==> src/rtl/lcd_frame_writer_if.sv <==
// lcd_frame_writer bus: PPU pixel stream in, frame-buffer
// write port and status strobes out.
interface lcd_frame_writer_if;
    logic [1:0]  pixel_in;
    logic        pixel_valid_in;
    logic        hblank_in;
    logic        vblank_in;
    logic        wr_en_out;
    logic [15:0] wr_addr_out;
    logic [1:0]  wr_data_out;
    logic        front_bank_out;
    logic        frame_done_out;
    logic        line_err_out;
    logic        frame_err_out;
    logic        overflow_out;

    modport master (
        output pixel_in,
        output pixel_valid_in,
        output hblank_in,
        output vblank_in,
        input  wr_en_out,
        input  wr_addr_out,
        input  wr_data_out,
        input  front_bank_out,
        input  frame_done_out,
        input  line_err_out,
        input  frame_err_out,
        input  overflow_out
    );

    modport slave (
        input  pixel_in,
        input  pixel_valid_in,
        input  hblank_in,
        input  vblank_in,
        output wr_en_out,
        output wr_addr_out,
        output wr_data_out,
        output front_bank_out,
        output frame_done_out,
        output line_err_out,
        output frame_err_out,
        output overflow_out
    );
endinterface

==> src/rtl/lcd_frame_writer.sv <==
// lcd_frame_writer: raster tracker that writes PPU shades into a
// double-buffered frame buffer and swaps banks at every VBlank.
module lcd_frame_writer #(
    parameter int H_PIXELS = 160,
    parameter int V_LINES  = 144
) (
    input  logic              clk_in,
    input  logic              rst_n_in,
    lcd_frame_writer_if.slave bus
);

    localparam logic [7:0]  LP_H   = 8'(H_PIXELS);
    localparam logic [7:0]  LP_V   = 8'(V_LINES);
    localparam logic [14:0] LP_HW  = 15'(H_PIXELS);

    typedef enum logic [1:0] {
        SYNC,
        ACTIVE,
        HBLANK,
        VBLANK
    } state_t;

    state_t      r_state;
    state_t      w_state_nxt;

    logic        r_hb;
    logic        r_hb_prev;
    logic        r_vb;
    logic        r_vb_prev;

    logic [7:0]  r_x;
    logic [7:0]  r_y;
    logic [14:0] r_base;
    logic [7:0]  w_x_nxt;
    logic [7:0]  w_y_nxt;
    logic [14:0] w_base_nxt;
    logic [7:0]  w_y_inc;

    logic        r_wr_en;
    logic [15:0] r_wr_addr;
    logic [1:0]  r_wr_data;
    logic        r_front;
    logic        r_done;
    logic        r_line_err;
    logic        r_frame_err;
    logic        r_ovf;

    logic        w_wr_en;
    logic [15:0] w_wr_addr;
    logic        w_front_nxt;
    logic        w_done;
    logic        w_line_err;
    logic        w_frame_err;
    logic        w_ovf_nxt;

    logic        w_hb_rise;
    logic        w_hb_fall;
    logic        w_vb_rise;
    logic        w_vb_fall;
    logic        w_in_range;

    assign w_hb_rise  = r_hb & ~r_hb_prev;
    assign w_hb_fall  = ~r_hb & r_hb_prev;
    assign w_vb_rise  = r_vb & ~r_vb_prev;
    assign w_vb_fall  = ~r_vb & r_vb_prev;
    assign w_in_range = (r_x < LP_H) && (r_y < LP_V);
    assign w_y_inc    = (r_y == 8'hFF) ? r_y : r_y + 8'd1;
    assign w_wr_addr  = {~r_front, r_base + {7'd0, r_x}};

    // Blank levels captured, then delayed once more for edge detection;
    // prev starts high so a level already high at release is no edge.
    always_ff @(posedge clk_in or negedge rst_n_in) begin
        if (!rst_n_in) begin
            r_hb      <= 1'b1;
            r_hb_prev <= 1'b1;
            r_vb      <= 1'b1;
            r_vb_prev <= 1'b1;
        end else begin
            r_hb      <= bus.hblank_in;
            r_hb_prev <= r_hb;
            r_vb      <= bus.vblank_in;
            r_vb_prev <= r_vb;
        end
    end

    // Raster state, position counters and registered outputs.
    always_ff @(posedge clk_in or negedge rst_n_in) begin
        if (!rst_n_in) begin
            r_state     <= SYNC;
            r_x         <= 8'd0;
            r_y         <= 8'd0;
            r_base      <= 15'd0;
            r_wr_en     <= 1'b0;
            r_wr_addr   <= 16'd0;
            r_wr_data   <= 2'd0;
            r_front     <= 1'b0;
            r_done      <= 1'b0;
            r_line_err  <= 1'b0;
            r_frame_err <= 1'b0;
            r_ovf       <= 1'b0;
        end else begin
            r_state     <= w_state_nxt;
            r_x         <= w_x_nxt;
            r_y         <= w_y_nxt;
            r_base      <= w_base_nxt;
            r_wr_en     <= w_wr_en;
            if (w_wr_en) begin
                r_wr_addr <= w_wr_addr;
                r_wr_data <= bus.pixel_in;
            end
            r_front     <= w_front_nxt;
            r_done      <= w_done;
            r_line_err  <= w_line_err;
            r_frame_err <= w_frame_err;
            r_ovf       <= w_ovf_nxt;
        end
    end

    // Next-state: accept the coincident pixel before closing the line,
    // and close the line before judging the frame.
    always_comb begin
        w_state_nxt = r_state;
        w_x_nxt     = r_x;
        w_y_nxt     = r_y;
        w_base_nxt  = r_base;
        w_wr_en     = 1'b0;
        w_front_nxt = r_front;
        w_done      = 1'b0;
        w_line_err  = 1'b0;
        w_frame_err = 1'b0;
        w_ovf_nxt   = r_ovf;
        unique case (r_state)
            SYNC: begin
                if (w_vb_fall) begin
                    w_state_nxt = ACTIVE;
                    w_x_nxt     = 8'd0;
                    w_y_nxt     = 8'd0;
                    w_base_nxt  = 15'd0;
                end
            end
            ACTIVE: begin
                if (bus.pixel_valid_in) begin
                    if (w_in_range) begin
                        w_wr_en = 1'b1;
                        w_x_nxt = r_x + 8'd1;
                    end else begin
                        w_ovf_nxt = 1'b1;
                    end
                end
                if (w_hb_rise) begin
                    w_line_err  = (w_x_nxt != LP_H);
                    w_y_nxt     = w_y_inc;
                    w_base_nxt  = r_base + LP_HW;
                    w_state_nxt = HBLANK;
                end
                if (w_vb_rise) begin
                    w_frame_err = (w_y_nxt != LP_V);
                    w_front_nxt = ~r_front;
                    w_done      = 1'b1;
                    w_state_nxt = VBLANK;
                end
            end
            HBLANK: begin
                if (bus.pixel_valid_in) begin
                    w_ovf_nxt = 1'b1;
                end
                if (w_hb_fall) begin
                    w_x_nxt     = 8'd0;
                    w_state_nxt = ACTIVE;
                end
                if (w_vb_rise) begin
                    w_frame_err = (r_y != LP_V);
                    w_front_nxt = ~r_front;
                    w_done      = 1'b1;
                    w_state_nxt = VBLANK;
                end
            end
            VBLANK: begin
                if (w_vb_fall) begin
                    w_state_nxt = ACTIVE;
                    w_x_nxt     = 8'd0;
                    w_y_nxt     = 8'd0;
                    w_base_nxt  = 15'd0;
                end
            end
        endcase
    end

    assign bus.wr_en_out      = r_wr_en;
    assign bus.wr_addr_out    = r_wr_addr;
    assign bus.wr_data_out    = r_wr_data;
    assign bus.front_bank_out = r_front;
    assign bus.frame_done_out = r_done;
    assign bus.line_err_out   = r_line_err;
    assign bus.frame_err_out  = r_frame_err;
    assign bus.overflow_out   = r_ovf;

endmodule

==> src/flat_wrapper.sv <==
// flat-port wrapper written by rule: the top's interface ports become plain ports
module lcd_frame_writer_flat 
#(
    parameter int H_PIXELS = 160,
    parameter int V_LINES  = 144
)
  (clk_in, rst_n_in, bus_pixel_in, bus_pixel_valid_in, bus_hblank_in, bus_vblank_in, bus_wr_en_out, bus_wr_addr_out, bus_wr_data_out, bus_front_bank_out, bus_frame_done_out, bus_line_err_out, bus_frame_err_out, bus_overflow_out);
  lcd_frame_writer_if bus_i ();
  input  logic clk_in;
  input  logic rst_n_in;
  input wire logic [$bits(bus_i.pixel_in)-1:0] bus_pixel_in;
  input wire logic [$bits(bus_i.pixel_valid_in)-1:0] bus_pixel_valid_in;
  input wire logic [$bits(bus_i.hblank_in)-1:0] bus_hblank_in;
  input wire logic [$bits(bus_i.vblank_in)-1:0] bus_vblank_in;
  output wire logic [$bits(bus_i.wr_en_out)-1:0] bus_wr_en_out;
  output wire logic [$bits(bus_i.wr_addr_out)-1:0] bus_wr_addr_out;
  output wire logic [$bits(bus_i.wr_data_out)-1:0] bus_wr_data_out;
  output wire logic [$bits(bus_i.front_bank_out)-1:0] bus_front_bank_out;
  output wire logic [$bits(bus_i.frame_done_out)-1:0] bus_frame_done_out;
  output wire logic [$bits(bus_i.line_err_out)-1:0] bus_line_err_out;
  output wire logic [$bits(bus_i.frame_err_out)-1:0] bus_frame_err_out;
  output wire logic [$bits(bus_i.overflow_out)-1:0] bus_overflow_out;
  assign bus_i.pixel_in = bus_pixel_in;
  assign bus_i.pixel_valid_in = bus_pixel_valid_in;
  assign bus_i.hblank_in = bus_hblank_in;
  assign bus_i.vblank_in = bus_vblank_in;
  assign bus_wr_en_out = bus_i.wr_en_out;
  assign bus_wr_addr_out = bus_i.wr_addr_out;
  assign bus_wr_data_out = bus_i.wr_data_out;
  assign bus_front_bank_out = bus_i.front_bank_out;
  assign bus_frame_done_out = bus_i.frame_done_out;
  assign bus_line_err_out = bus_i.line_err_out;
  assign bus_frame_err_out = bus_i.frame_err_out;
  assign bus_overflow_out = bus_i.overflow_out;
  lcd_frame_writer #(.H_PIXELS(H_PIXELS), .V_LINES(V_LINES)) u_core (.clk_in(clk_in), .rst_n_in(rst_n_in), .bus(bus_i));
endmodule
==> config.mk <==
export PLATFORM = asap7
export DESIGN_NAME = lcd_frame_writer_flat
export DESIGN_NICKNAME = d
export VERILOG_FILES = /design/src/rtl/lcd_frame_writer_if.sv /design/src/rtl/lcd_frame_writer.sv /design/src/flat_wrapper.sv
export SDC_FILE = /design/constraint.sdc
export NUM_CORES = 1
export LEC_CHECK = 0
export BUFFER_PORTS_ARGS = -buffer_cell BUFx2_ASAP7_75t_R
export CORE_AREA = 2 2 12.6 12.8
export CORNER = TC
export DETAILED_ROUTE_END_ITERATION = 12
export DIE_AREA = 0 0 14.6 14.8
export GPL_ROUTABILITY_DRIVEN = 0
export HOLD_SLACK_MARGIN = 10.0
export SYNTH_ARGS = -nofsm -noshare
export SYNTH_HDL_FRONTEND = slang
export SYNTH_SLANG_ARGS = --single-unit
==> constraint.sdc <==
# times in ps, capacitances in fF
create_clock -name clk_in -period 360 [get_ports clk_in]
set_clock_uncertainty 20 [all_clocks]
set_input_delay 36 -clock clk_in [delete_from_list [all_inputs] [get_ports clk_in]]
set_output_delay 36 -clock clk_in [all_outputs]
set_load 10 [all_outputs]
### Word-level counts from Yosys, hierarchy flattened

Cells that the tools add are included.
W data, S select, Z words.

| word-level totals | value |
|---|---|
| register bits after elaboration | 61 |
| bits of input ports | 7 |
| output and inout port bits | 24 |
| word-level logic and storage cells | 91 |

| cells by class | value |
|---|---|
| add/sub/neg operators | 4 |
| $lt $le $gt $ge | 2 |
| equal/unequal tests | 15 |
| muxes and demuxes | 33 |
| bitwise logic cells | 9 |
| reduce and logical (&&, ||, !) cells | 12 |

Operators by type and width:

| operator | number |
|---|---|
| $mux W8 | 8 |
| $mux W15 | 2 |
| $pmux W15 S2 | 1 |
| $ne A8 B8 Y1 const B | 3 |
| $pmux W8 S3 | 1 |
| $add A8 B1 Y8 const B | 2 |
| $lt A8 B8 Y1 const B | 2 |
| $pmux W8 S2 | 1 |
| $add A15 B8 Y15 | 1 |
| $add A15 B8 Y15 const B | 1 |
| $mux W1 | 12 |
| $mux W2 | 5 |
| $eq A8 B8 Y1 const B | 1 |
| $ne A2 B1 Y1 const B | 3 |
| $ne A2 B2 Y1 const B | 3 |
| $ne A3 B1 Y1 const B | 2 |
| $pmux W2 S3 | 1 |
| $reduce_and A2 Y1 | 3 |
| $reduce_and A3 Y1 | 2 |
| $not A1 Y1 | 5 |
| $and A1 B1 Y1 | 4 |
| $eq A2 B2 Y1 const B | 2 |
| $pmux W1 S2 | 2 |
| $reduce_and A4 Y1 | 1 |
| other kinds (5) | 7 |

### Depth between registers and ports, before layout

Gate-level depths: netlist (run 1).

| logic depth | value |
|---|---|
| depth in word-level cells | 8 |
| gate-level depth with buffers | 8 |
| depth with buffers taken out | 6 |

### Worst setup path before layout (run 1)

Ideal clock, no wire load.

| path | value |
|---|---|
| path type | flip-flop to flip-flop |
| from | register u_core.r_x[5] |
| to | register u_core.r_wr_addr[3], in the netlist u_core.bus.wr_addr_out[3] |
| setup time | 20.0 ps |
| arrival time | 239.6 ps |
| required time | 320.0 ps |
| setup slack | 80.4 ps |
| stages on the path, launching flop included | 8 |
| clock period less this slack | 279.6 ps |
| cells stage by stage | DFFASRHQNx1 > AO21x2 > NAND3x2 > OR2x6 > INVx5 > BUFx12f > NAND2x1 > OA21x2 |

| between the ends | value |
|---|---|
| longest elaborated chain between the ends | 5 |

RTL lines:

| item | line | RTL |
|---|---|---|
| from (decl) | lcd_frame_writer.sv:31 | `logic [7:0] r_x;` |
| from (signal assigned) | lcd_frame_writer.sv:103 | `r_x <= w_x_nxt;` |
| $lt A8 B8 Y1 | lcd_frame_writer.sv:66 | `assign w_in_range = (r_x < LP_H) && (r_y < LP_V);` |
| $logic_and A1 B1 Y1 | lcd_frame_writer.sv:66 |  |
| $mux W1 | lcd_frame_writer.sv:143 | `if (w_in_range) begin` |
| $mux W1 | lcd_frame_writer.sv:142 | `if (bus.pixel_valid_in) begin` |
| $mux W1 | lcd_frame_writer.sv:132 | `unique case (r_state)` |
| to (signal assigned) | lcd_frame_writer.sv:108 | `r_wr_addr <= w_wr_addr;` |
| to (decl) | lcd_frame_writer.sv:40 | `logic [15:0] r_wr_addr;` |

No other way between the ends.
A chain may end at the register's enable or synchronous reset.

### Worst setup path in the final report (run 1)

| path | value |
|---|---|
| from | register u_core.r_y[6] |
| to | register u_core.r_x[2] |

| between the ends | value |
|---|---|
| longest elaborated chain between the ends | 6 |

RTL lines:

| item | line | RTL |
|---|---|---|
| from (decl) | lcd_frame_writer.sv:32 | `logic [7:0] r_y;` |
| from (signal assigned) | lcd_frame_writer.sv:104 | `r_y <= w_y_nxt;` |
| $lt A8 B8 Y1 | lcd_frame_writer.sv:66 |  |
| $logic_and A1 B1 Y1 | lcd_frame_writer.sv:66 |  |
| $mux W8 | lcd_frame_writer.sv:143 |  |
| $mux W8 | lcd_frame_writer.sv:142 |  |
| $mux W8 | lcd_frame_writer.sv:132 |  |
| $pmux W8 S3 | lcd_frame_writer.sv:132 |  |

No other way between the ends. The select of a mux whose other input is x is not followed.

==> reports/metrics.yaml, run 1 <==
p_sw_uw: 373
cp_data_arrival_time_ps: 343
r2r_setup_slack_ps: 44
switching_share: 0.472
startpoint: "u_core.r_y[6]$_DFFE_PN0P_"
maxSlewHeadroom: 0.641
insertion_delay_ps: 62
grt_max_degree: 34
post-cts-setup-buffer-count: 0
crit_chain: "AO31x2 > NAND3x2 > OR2x6 > INVx5 > AND4x1 > AO21x1"
die-area_sq_um: 216
viasPerCell: 6.11
crit_fanout: 21
tightestPinTransition_ps: 115
wl_per_cell_um: 1.61
reg2reg_depth: 6
grt_use_total: 0.0477
core_area_sq_um: 111
ant_nets: 0
fin_crit_sh: 0.877
async_reset_ff_frac: 1.00
syn2layout_area_growth_pct: 16.2
critPathRequiredTime_ps: 387
synth_seq_cells: 56
tritoncts: "done"
cts_hold_buffers: 20
ctsResizeCount: 0
p_int_uw: 417
setup_viol: 0
timing.rr.start: "u_core.r_y[6]$_DFFE_PN0P_"
netlist_area_sq_um: 47.7
grt_setup_unrepaired: "false"
yosysWarningCount: 1
hold_path.class: "in2reg"
vias: 3108
rows: 39
max_cap_viol_count: 0
top_level_ports: 31
start_kind: "flip-flop"
critical-path-max-stage-delay_ps: 95
synth_area_leader_cell: "DFFASRHQNx1"
powerDensity_nw_per_um2: 14200
wl_m2_um: 345
cp_slowest_cell: "DFFASRHQNx1"
cts.htree.levels: 2
combinationalPowerShare: 0.539
synth_cell_types: 42
fin_tns_setup_ps: 0
routed_wl_um: 822
cts_buffers: 5
fin_crit_ps: 316
route.m3.wl_um: 413
p_leak_uw: 0.0392
end_kind: "flip-flop"
ys.flop_type: "DFFASRHQNx1"
antenna_cells: 0
overflow: 0
whs_ps: 16.1
min_from: "bus_pixel_in[0]"
port_buffers: 30
drc: 0
syn_inst: 329
die_w_um: 14.6
hold_viol_final: 0
die_h_um: 14.8
grt_pass1_vias: 2890
slew_viol_final: 0
clock_power_share: 0.125
path_clk_slew_ps: 51
crit_type: "reg2reg"
synthTopCellsByArea: "DFFASRHQNx1 (44%), AO21x1 (5.3%), INVx1 (4.8%), XNOR2x2 (4.4%), AND2x2 (3.7%)"
clockBufferDepth: 2
status: "finished, final reports clean"
nNetsFinal: 437
syn_avg_cell_area_sq_um: 0.145
max_freq_ghz: 3.17
ir_drop_v: 0.00537
clock_sinks: 56
start_util: 0.431
drtPass1Iterations: 4
drive_gt1_frac: 0.341
grt_pass1_wl_um: 1370
pwr-share-seq: 0.335
drt_iter0_drc: 52
routed-wl-m4_um: 43
whs_path_depth: 5
cts_root_buffer: "BUFx2"
synth-seq-area-share: 0.445
synth_top_area_frac: 0.445
dp.final_hpwl_um: 607
==> sequential cells by signal (all words and copies together), names as in the netlist <==
| name | cells |
|---|---|
| u_core.bus.frame_done_out | 1 |
| u_core.r_hb | 1 |
| u_core.bus.frame_err_out | 1 |
| u_core.bus.wr_addr_out | 16 |
| u_core.r_vb_prev | 1 |
| u_core.r_hb_prev | 1 |
| u_core.r_vb | 1 |
| u_core.bus.line_err_out | 1 |
| u_core.bus.wr_data_out | 2 |
| u_core.bus.wr_en_out | 1 |
| u_core.r_base | 10 |
| u_core.r_state | 2 |
| u_core.r_x | 8 |
| u_core.bus.overflow_out | 1 |
| u_core.bus.front_bank_out | 1 |
| u_core.r_y | 8 |
==> synthesized netlist by cell type, types with 8 or more instances <==
cell	instances
AND4x1	10
AO21x1	29
NAND2x1	11
INVx1	52
AO21x2	8
AND3x1	10
DFFASRHQNx1	56
OA21x2	11
NOR2x1	8
AND2x2	20
OR3x1	15
XNOR2x2	13
==> logic make-up after synthesis <==
family | count (synthesis) | share of synthesized area
other | 1 | 0.000916
adders and majority gates | 1 | 0.00275
xor gates and xnor gates | 17 | 0.0577
buffers and inverters | 73 | 0.0944
DFF | 56 | 0.445
and+or+nand+nor | 103 | 0.220
AOI/OAI and AO/OA | 78 | 0.179
==> final timing paths <==
kind                                                          to
max                                    u_core.r_x[2]$_DFFE_PN0P_
min                        u_core.bus.wr_data_out[0]$_DFFE_PN0P_
max reg2reg                            u_core.r_x[2]$_DFFE_PN0P_
min reg2reg                u_core.bus.wr_addr_out[0]$_DFFE_PN0P_
max in group asynchronous             u_core.r_hb_prev$_DFF_PN1_
min in group asynchronous  u_core.bus.front_bank_out$_DFFE_PN0P_
==> worst max-delay path: cells and delay by family (launching register included) <==
kind / cells / cell delay [ps]
AO/OA/AOI/OAI: 2 / 57
buffers and inverters: 1 / 26
flip-flops: 1 / 95
AND/OR/NAND/NOR: 3 / 95
==> per-layer routing <==
layer  track usage  vias to the layer above
M1               -                     1237
M2           0.108                     1740
M3          0.0987                      104
M4          0.0130                       23
M5          0.0114                        2
M6               0                        2
M7               0                        -
==> layout make-up <==
class                           count  area, sq um
Tap cell                           78         2.27
Tie cell                           56         2.45
Multi-Input combinational cell    199         22.0
Inverter                           56         2.55
Clock buffer                        7        0.773
Timing Repair Buffer               56         4.16
Sequential cell                    56         21.2
Clock inverter                      1        0.102
Fill cell                         577         55.4
==> power by group through the flow <==
stage,Combinational [uW],Clock [uW],Sequential [uW]
floorplan,405,0,247
global placement,424,0,271
detailed placement,425,0,272
CTS,431,103,266
global route,447,107,270
finish,426,99.0,265
==> per-stage QoR <==
step           total power [uW]  area, sq um  utilization  setup WS, ps  std cells
2_1_floorplan               652         50.2            -          80.4        384
3_3_place_gp                695         53.1        0.479          59.3        480
3_5_place_dp                697         53.1        0.479          53.2        480
4_1_cts                     799         55.4        0.500          46.9        508
5_1_grt                     825         55.5        0.501          35.0        509
6_report                    791         55.5        0.501          44.3        509
==> cell usage in the layout, fill, tap and decap left out, types with 8 or more instances in the layout <==
cell type	n
DFFASRHQNx1	56
BUFx2	56
NOR2x1	8
INVx1	52
OR3x1	15
XNOR2x2	13
AO21x1	29
AND2x2	20
AO21x2	8
NAND2x1	11
OA21x2	11
TIEHIx1	56
AND3x1	10
AND4x1	10
(Power assumes the default switching activity.)
==> run 2: changes to the inputs <==
--- a/config.mk
+++ b/config.mk
@@ -5,11 +5,11 @@
 export SDC_FILE = /design/constraint.sdc
 export NUM_CORES = 1
 export LEC_CHECK = 0
-export BUFFER_PORTS_ARGS = -buffer_cell BUFx2_ASAP7_75t_R
 export CORE_AREA = 2 2 12.6 12.8
 export CORNER = TC
 export DETAILED_ROUTE_END_ITERATION = 12
 export DIE_AREA = 0 0 14.6 14.8
+export DONT_BUFFER_PORTS = 1
 export GPL_ROUTABILITY_DRIVEN = 0
 export HOLD_SLACK_MARGIN = 10.0
 export SYNTH_ARGS = -nofsm -noshare
==> reports/metrics.yaml, run 2 (synthesized netlist as in run 1, its figures left out) <==
cp_data_arrival_time_ps: 370  # was 343 ps
powerDensity_nw_per_um2: 14100  # was 14200 nW/um^2
slew_viol_final: 0  # unchanged
grt_pass1_vias: 2758  # was 2890
tightestPinTransition_ps: 248  # was 115 ps
top_level_ports: 31  # unchanged
max_freq_ghz: 2.92  # was 3.17 GHz
grt_setup_unrepaired: "false"  # unchanged
maxSlewHeadroom: 0.226  # was 0.641
clock_sinks: 56  # unchanged
p_leak_uw: 0.0365  # was 0.0392 uW
drtPass1Iterations: 3  # was 4
fin_crit_sh: 0.952  # was 0.877
drt_iter0_drc: 37  # was 52
port_buffers: 0  # was 30
fin_total_pwr_uw: 753  # was 791 uW
hold_path.class: "in2async"  # was in2reg
start_kind: "flip-flop"  # unchanged
ant_nets: 0  # unchanged
dpl_cell_area_sq_um: 50.8  # was 53.1 sq um
routed_wl_um: 814  # was 822 um
crit_type: "reg2reg"  # unchanged
cts.htree.levels: 2  # unchanged
dp.final_hpwl_um: 577  # was 607 um
drive_gt1_frac: 0.295  # was 0.341
final_cell_mix: "DFFASRHQNx1 (56), TIEHIx1 (56), INVx1 (52), AO21x1 (29), BUFx2 (29)"  # was BUFx2 (56), DFFASRHQNx1 (56), TIEHIx1 (56), INVx1 (52), AO21x1 (29)
rows: 39  # unchanged
overflow: 0  # unchanged
die-area_sq_um: 216  # unchanged
nNetsFinal: 409  # was 437
drc: 0  # unchanged
clockBufferDepth: 2  # unchanged
dp_slack_ps: 46.9  # was 53.2 ps
route.m3.wl_um: 401  # was 413 um
vias: 2968  # was 3108
wl_m2_um: 348  # was 345 um
post-cts-setup-buffer-count: 0  # unchanged
switching_share: 0.489  # was 0.472
fin_crit_ps: 343  # was 316 ps
cts_buffers: 5  # unchanged
max_cap_viol_count: 0  # unchanged
finish.instance_area_sq_um: 53.3  # was 55.5 sq um
pwr-share-seq: 0.352  # was 0.335
antenna_cells: 0  # unchanged
insertion_delay_ps: 62  # about the same
combinationalPowerShare: 0.533  # was 0.539
crit_fanout: 21  # unchanged
routed-wl-m4_um: 42  # was 43 um
hold_viol_final: 0  # unchanged
cts_root_buffer: "BUFx2"  # unchanged
syn2layout_area_growth_pct: 11.6  # was 16.2%
path_clk_slew_ps: 52  # was 51 ps
end_kind: "flip-flop"  # unchanged
die_h_um: 14.8  # unchanged
viasPerCell: 6.17  # was 6.11
wl_per_cell_um: 1.69  # was 1.61 um
fin_ws_ps: 17.2  # was 44.3 ps
tritoncts: "done"  # unchanged
die_w_um: 14.6  # unchanged
start_util: 0.431  # unchanged
grt_pass1_wl_um: 1350  # was 1370 um
setup_viol: 0  # unchanged
core_area_sq_um: 111  # unchanged
p_int_uw: 385  # was 417 uW
ir_drop_v: 0.00587  # was 0.00537 V
final_util: 0.481  # was 0.501
largest_register_ffs: 16  # unchanged
p_sw_uw: 368  # was 373 uW
grt_max_degree: 57  # was 34
clock_power_share: 0.115  # was 0.125
critPathRequiredTime_ps: 388  # was 387 ps
status: "finished, final reports clean"  # unchanged
grt_use_total: 0.0471  # was 0.0477
fin_tns_setup_ps: 0  # unchanged
[run 2: metal layers]
metal / vias up / GRT usage / part of all wire
M7: - / 0 / 0
M6: 0 / 0 / 0
M5: 0 / 0.0110 / 0.027
M4: 23 / 0.0119 / 0.052
M3: 92 / 0.0940 / 0.49
M2: 1671 / 0.112 / 0.43
M1: 1182 / - / -
[run 2: final timing paths]
check                      cells past startpoint                             startpoint  slack, ps                               endpoint
max                                            8              u_core.r_y[7]$_DFFE_PN0P_         17  u_core.bus.wr_data_out[0]$_DFFE_PN0P_
min                                            2                               rst_n_in         14  u_core.bus.wr_data_out[1]$_DFFE_PN0P_
max reg2reg                                    8              u_core.r_y[7]$_DFFE_PN0P_         17  u_core.bus.wr_data_out[0]$_DFFE_PN0P_
min reg2reg                                    1  u_core.bus.wr_addr_out[0]$_DFFE_PN0P_         35  u_core.bus.wr_addr_out[0]$_DFFE_PN0P_
max in group asynchronous                      2                               rst_n_in        205             u_core.r_hb_prev$_DFF_PN1_
min in group clk_in                            5                        bus_pixel_in[1]         16  u_core.bus.wr_data_out[1]$_DFFE_PN0P_
[run 2: power groups by stage]
stage | Clock [uW] | Combinational (uW) | Sequential, uW
floorplan | 0 | 405 | 247
global placement | 0 | 389 | 271
detailed placement | 0 | 391 | 271
CTS | 90.0 | 406 | 265
global route | 95.4 | 421 | 270
finish | 86.8 | 401 | 265
[run 2: cell type report]
class,count,area [sq um]
multi-input combinational,199,22.0
timing repair buffer,28,2.10
tap,78,2.27
inverter,56,2.55
clock buffer,6,0.539
sequential,56,21.2
clock inverter,2,0.175
fill,592,57.6
tie,56,2.45
[run 2: through the flow]
| stage | std cells | hold WS [ps] |
|---|---|---|
| detailed placement | 449 | -3.58 |
| global placement | 449 | -3.62 |
| finish | 481 | 13.9 |
| floorplan | 384 | -10.7 |
| global route | 481 | 11.0 |
| CTS | 481 | 13.2 |
[run 2: timing repair]
action	4_1_cts	5_1_grt
hold endpoints to repair	80	0
hold buffers	24	0
resized for setup	0	0
[run 2: worst max-delay path, cell delays in order, from the launching register on]
cell and delay, ps:
DFFASRHQNx1 93, AO31x2 48, NAND3x2 22, OR2x6 41, INVx5 26, AND2x4 25, BUFx2 16, AO21x2 15
BUFx2 18
==> run 3: changes to the inputs <==
--- a/config.mk
+++ b/config.mk
@@ -5,6 +5,7 @@
 export SDC_FILE = /design/constraint.sdc
 export NUM_CORES = 1
 export LEC_CHECK = 0
+export ABC_CLOCK_PERIOD_IN_PS = 415
 export CORE_AREA = 2 2 12.6 12.8
 export CORNER = TC
 export DETAILED_ROUTE_END_ITERATION = 12
==> constraint.sdc (replaced) <==
# times in ps, capacitances in fF
create_clock -name clk_in -period 415 [get_ports clk_in]
set_clock_uncertainty 20 [all_clocks]
set_input_delay 41.5 -clock clk_in [delete_from_list [all_inputs] [get_ports clk_in]]
set_output_delay 41.5 -clock clk_in [all_outputs]
set_load 10 [all_outputs]
==> reports/metrics.yaml, run 3 (synthesized netlist as in run 1, its figures left out) <==
p_int_uw: 327  # was 385 uW
grt_max_degree: 57  # unchanged
switching_share: 0.497  # was 0.489
die_w_um: 14.6  # unchanged
routed-wl-m4_um: 47  # was 42 um
die-area_sq_um: 216  # unchanged
viasPerCell: 6.33  # was 6.17
max_freq_ghz: 2.94  # was 2.92 GHz
crit_type: "reg2reg"  # unchanged
crit_chain: "AO31x2 > NAND3x2 > OR2x6 > INVx5 > AND2x4 > BUFx2 > AO21x2 > BUFx2"  # unchanged
final_cell_mix: "DFFASRHQNx1 (56), TIEHIx1 (56), INVx1 (52), AO21x1 (29), BUFx2 (27)"  # was DFFASRHQNx1 (56), TIEHIx1 (56), INVx1 (52), AO21x1 (29), BUFx2 (29)
top_level_ports: 31  # unchanged
drtPass1Iterations: 2  # was 3
routed_wl_um: 815  # was 814 um
nNetsFinal: 404  # was 409
tightestPinTransition_ps: 254  # was 248 ps
syn2layout_area_growth_pct: 10.6  # was 11.6%
cts_buffers: 5  # unchanged
cts_root_buffer: "BUFx2"  # unchanged
placed_cells: 446  # was 449
core_area_sq_um: 111  # unchanged
end_kind: "flip-flop"  # unchanged
max_cap_viol_count: 0  # unchanged
cts_hold_buffers: 22  # was 24
post-cts-setup-buffer-count: 0  # unchanged
wl_m2_um: 349  # was 348 um
critPathRequiredTime_ps: 444  # was 388 ps
powerDensity_nw_per_um2: 12300  # was 14100 nW/um^2
cts.htree.levels: 2  # unchanged
drc: 0  # unchanged
vias: 3011  # was 2968
route.m3.wl_um: 394  # was 401 um
tritoncts: "done"  # unchanged
path_delay_family: "flip-flops"  # unchanged
ant_nets: 0  # unchanged
dp_slack_ps: 105  # was 46.9 ps
die_h_um: 14.8  # unchanged
grt_setup_unrepaired: "false"  # unchanged
fin_ws_ps: 75.1  # was 17.2 ps
p_sw_uw: 324  # was 368 uW
maxSlewHeadroom: 0.206  # was 0.226
fin_crit_sh: 0.819  # was 0.952
fin_crit_ps: 340  # was 343 ps
combinationalPowerShare: 0.536  # was 0.533
ir_drop_v: 0.00527  # was 0.00587 V
cp_slowest_cell: "DFFASRHQNx1"  # unchanged
grt_pass1_wl_um: 1360  # was 1350 um
hold_path.class: "in2async"  # unchanged
port_buffers: 0  # unchanged
drt_iter0_drc: 83  # was 37
dp.final_hpwl_um: 590  # was 577 um
cpMostUsedCell: "BUFx2"  # unchanged
path_clk_slew_ps: 55  # was 52 ps
final_cells: 476  # was 481
fin_tns_setup_ps: 0  # unchanged
start_kind: "flip-flop"  # unchanged
setup_viol: 0  # unchanged
r2r_setup_slack_ps: 75  # was 17 ps
insertion_delay_ps: 63  # was 62 ps
pwr-share-seq: 0.354  # was 0.352
rows: 39  # unchanged
status: "finished, final reports clean"  # unchanged
cp_data_arrival_time_ps: 369  # was 370 ps
largest_register_ffs: 16  # unchanged
grt_use_total: 0.0474  # was 0.0471
critical-path-max-stage-delay_ps: 98  # was 93 ps
start_util: 0.431  # unchanged
clockBufferDepth: 2  # unchanged
clock_power_share: 0.110  # was 0.115
antenna_cells: 0  # unchanged
hold_viol_final: 0  # unchanged
wl_per_cell_um: 1.71  # was 1.69 um
overflow: 0  # unchanged
p_leak_uw: 0.0356  # was 0.0365 uW
crit_fanout: 21  # unchanged
critical_path_buf_inv_count: 3  # unchanged
slew_viol_final: 0  # unchanged
ctsResizeCount: 0  # unchanged
grt_pass1_vias: 2753  # was 2758
drive_gt1_frac: 0.286  # was 0.295
clock_sinks: 56  # unchanged
[run 3: through the flow]
step | utilization | total power (uW) | cell area [sq um] | hold WS [ps]
3_3_place_gp | 0.456 | 573 | 50.6 | 1.92
3_5_place_dp | 0.456 | 575 | 50.6 | 1.89
6_report | 0.476 | 651 | 52.8 | 16.0
5_1_grt | 0.476 | 678 | 52.8 | 13.1
2_1_floorplan | - | 565 | 50.2 | -5.17
4_1_cts | 0.476 | 656 | 52.8 | 14.0
[run 3: per-layer routing]
metal | GRT usage | share of wire
M4 | 0.0137 | 0.058
M6 | 0 | 0
M5 | 0.0119 | 0.028
M7 | 0 | 0
M2 | 0.113 | 0.43
M3 | 0.0927 | 0.48
[run 3: layout make-up]
cell class              instances  area, sq um
multi-input cells             199         22.0
repair buffers                 23         1.69
flip-flops and latches         56         21.2
tie cells                      56         2.45
inverters                      56         2.55
fillers                       609         58.1
well taps                      78         2.27
clock inverters                 3        0.277
clock buffers                   5        0.365
[run 3: final timing paths]
path,to,startpoint,cells after the start
min reg2reg,u_core.bus.wr_addr_out[0]$_DFFE_PN0P_,u_core.bus.wr_addr_out[0]$_DFFE_PN0P_,1
max,u_core.bus.wr_data_out[0]$_DFFE_PN0P_,u_core.r_y[5]$_DFFE_PN0P_,8
max reg2reg,u_core.bus.wr_data_out[0]$_DFFE_PN0P_,u_core.r_y[5]$_DFFE_PN0P_,8
max in group asynchronous,u_core.r_hb$_DFF_PN1_,rst_n_in,2
min in group clk_in,u_core.r_vb$_DFF_PN1_,bus_vblank_in,5
min,u_core.bus.wr_addr_out[12]$_DFFE_PN0P_,rst_n_in,2
[run 3: power by group through the flow]
stage / clock network (uW) / logic [uW] / registers (uW)
floorplan: 0 / 351 / 214
global placement: 0 / 338 / 235
detailed placement: 0 / 339 / 236
CTS: 73.8 / 352 / 230
global route: 77.7 / 366 / 234
finish: 71.6 / 349 / 230
[run 3: worst reg2reg max path: stages (launching register included)]
cell and delay [ps]:
DFFASRHQNx1 98, AO31x2 44, NAND3x2 22, OR2x6 40
INVx5 30, AND2x4 26, BUFx2 16, AO21x2 15
BUFx2 18
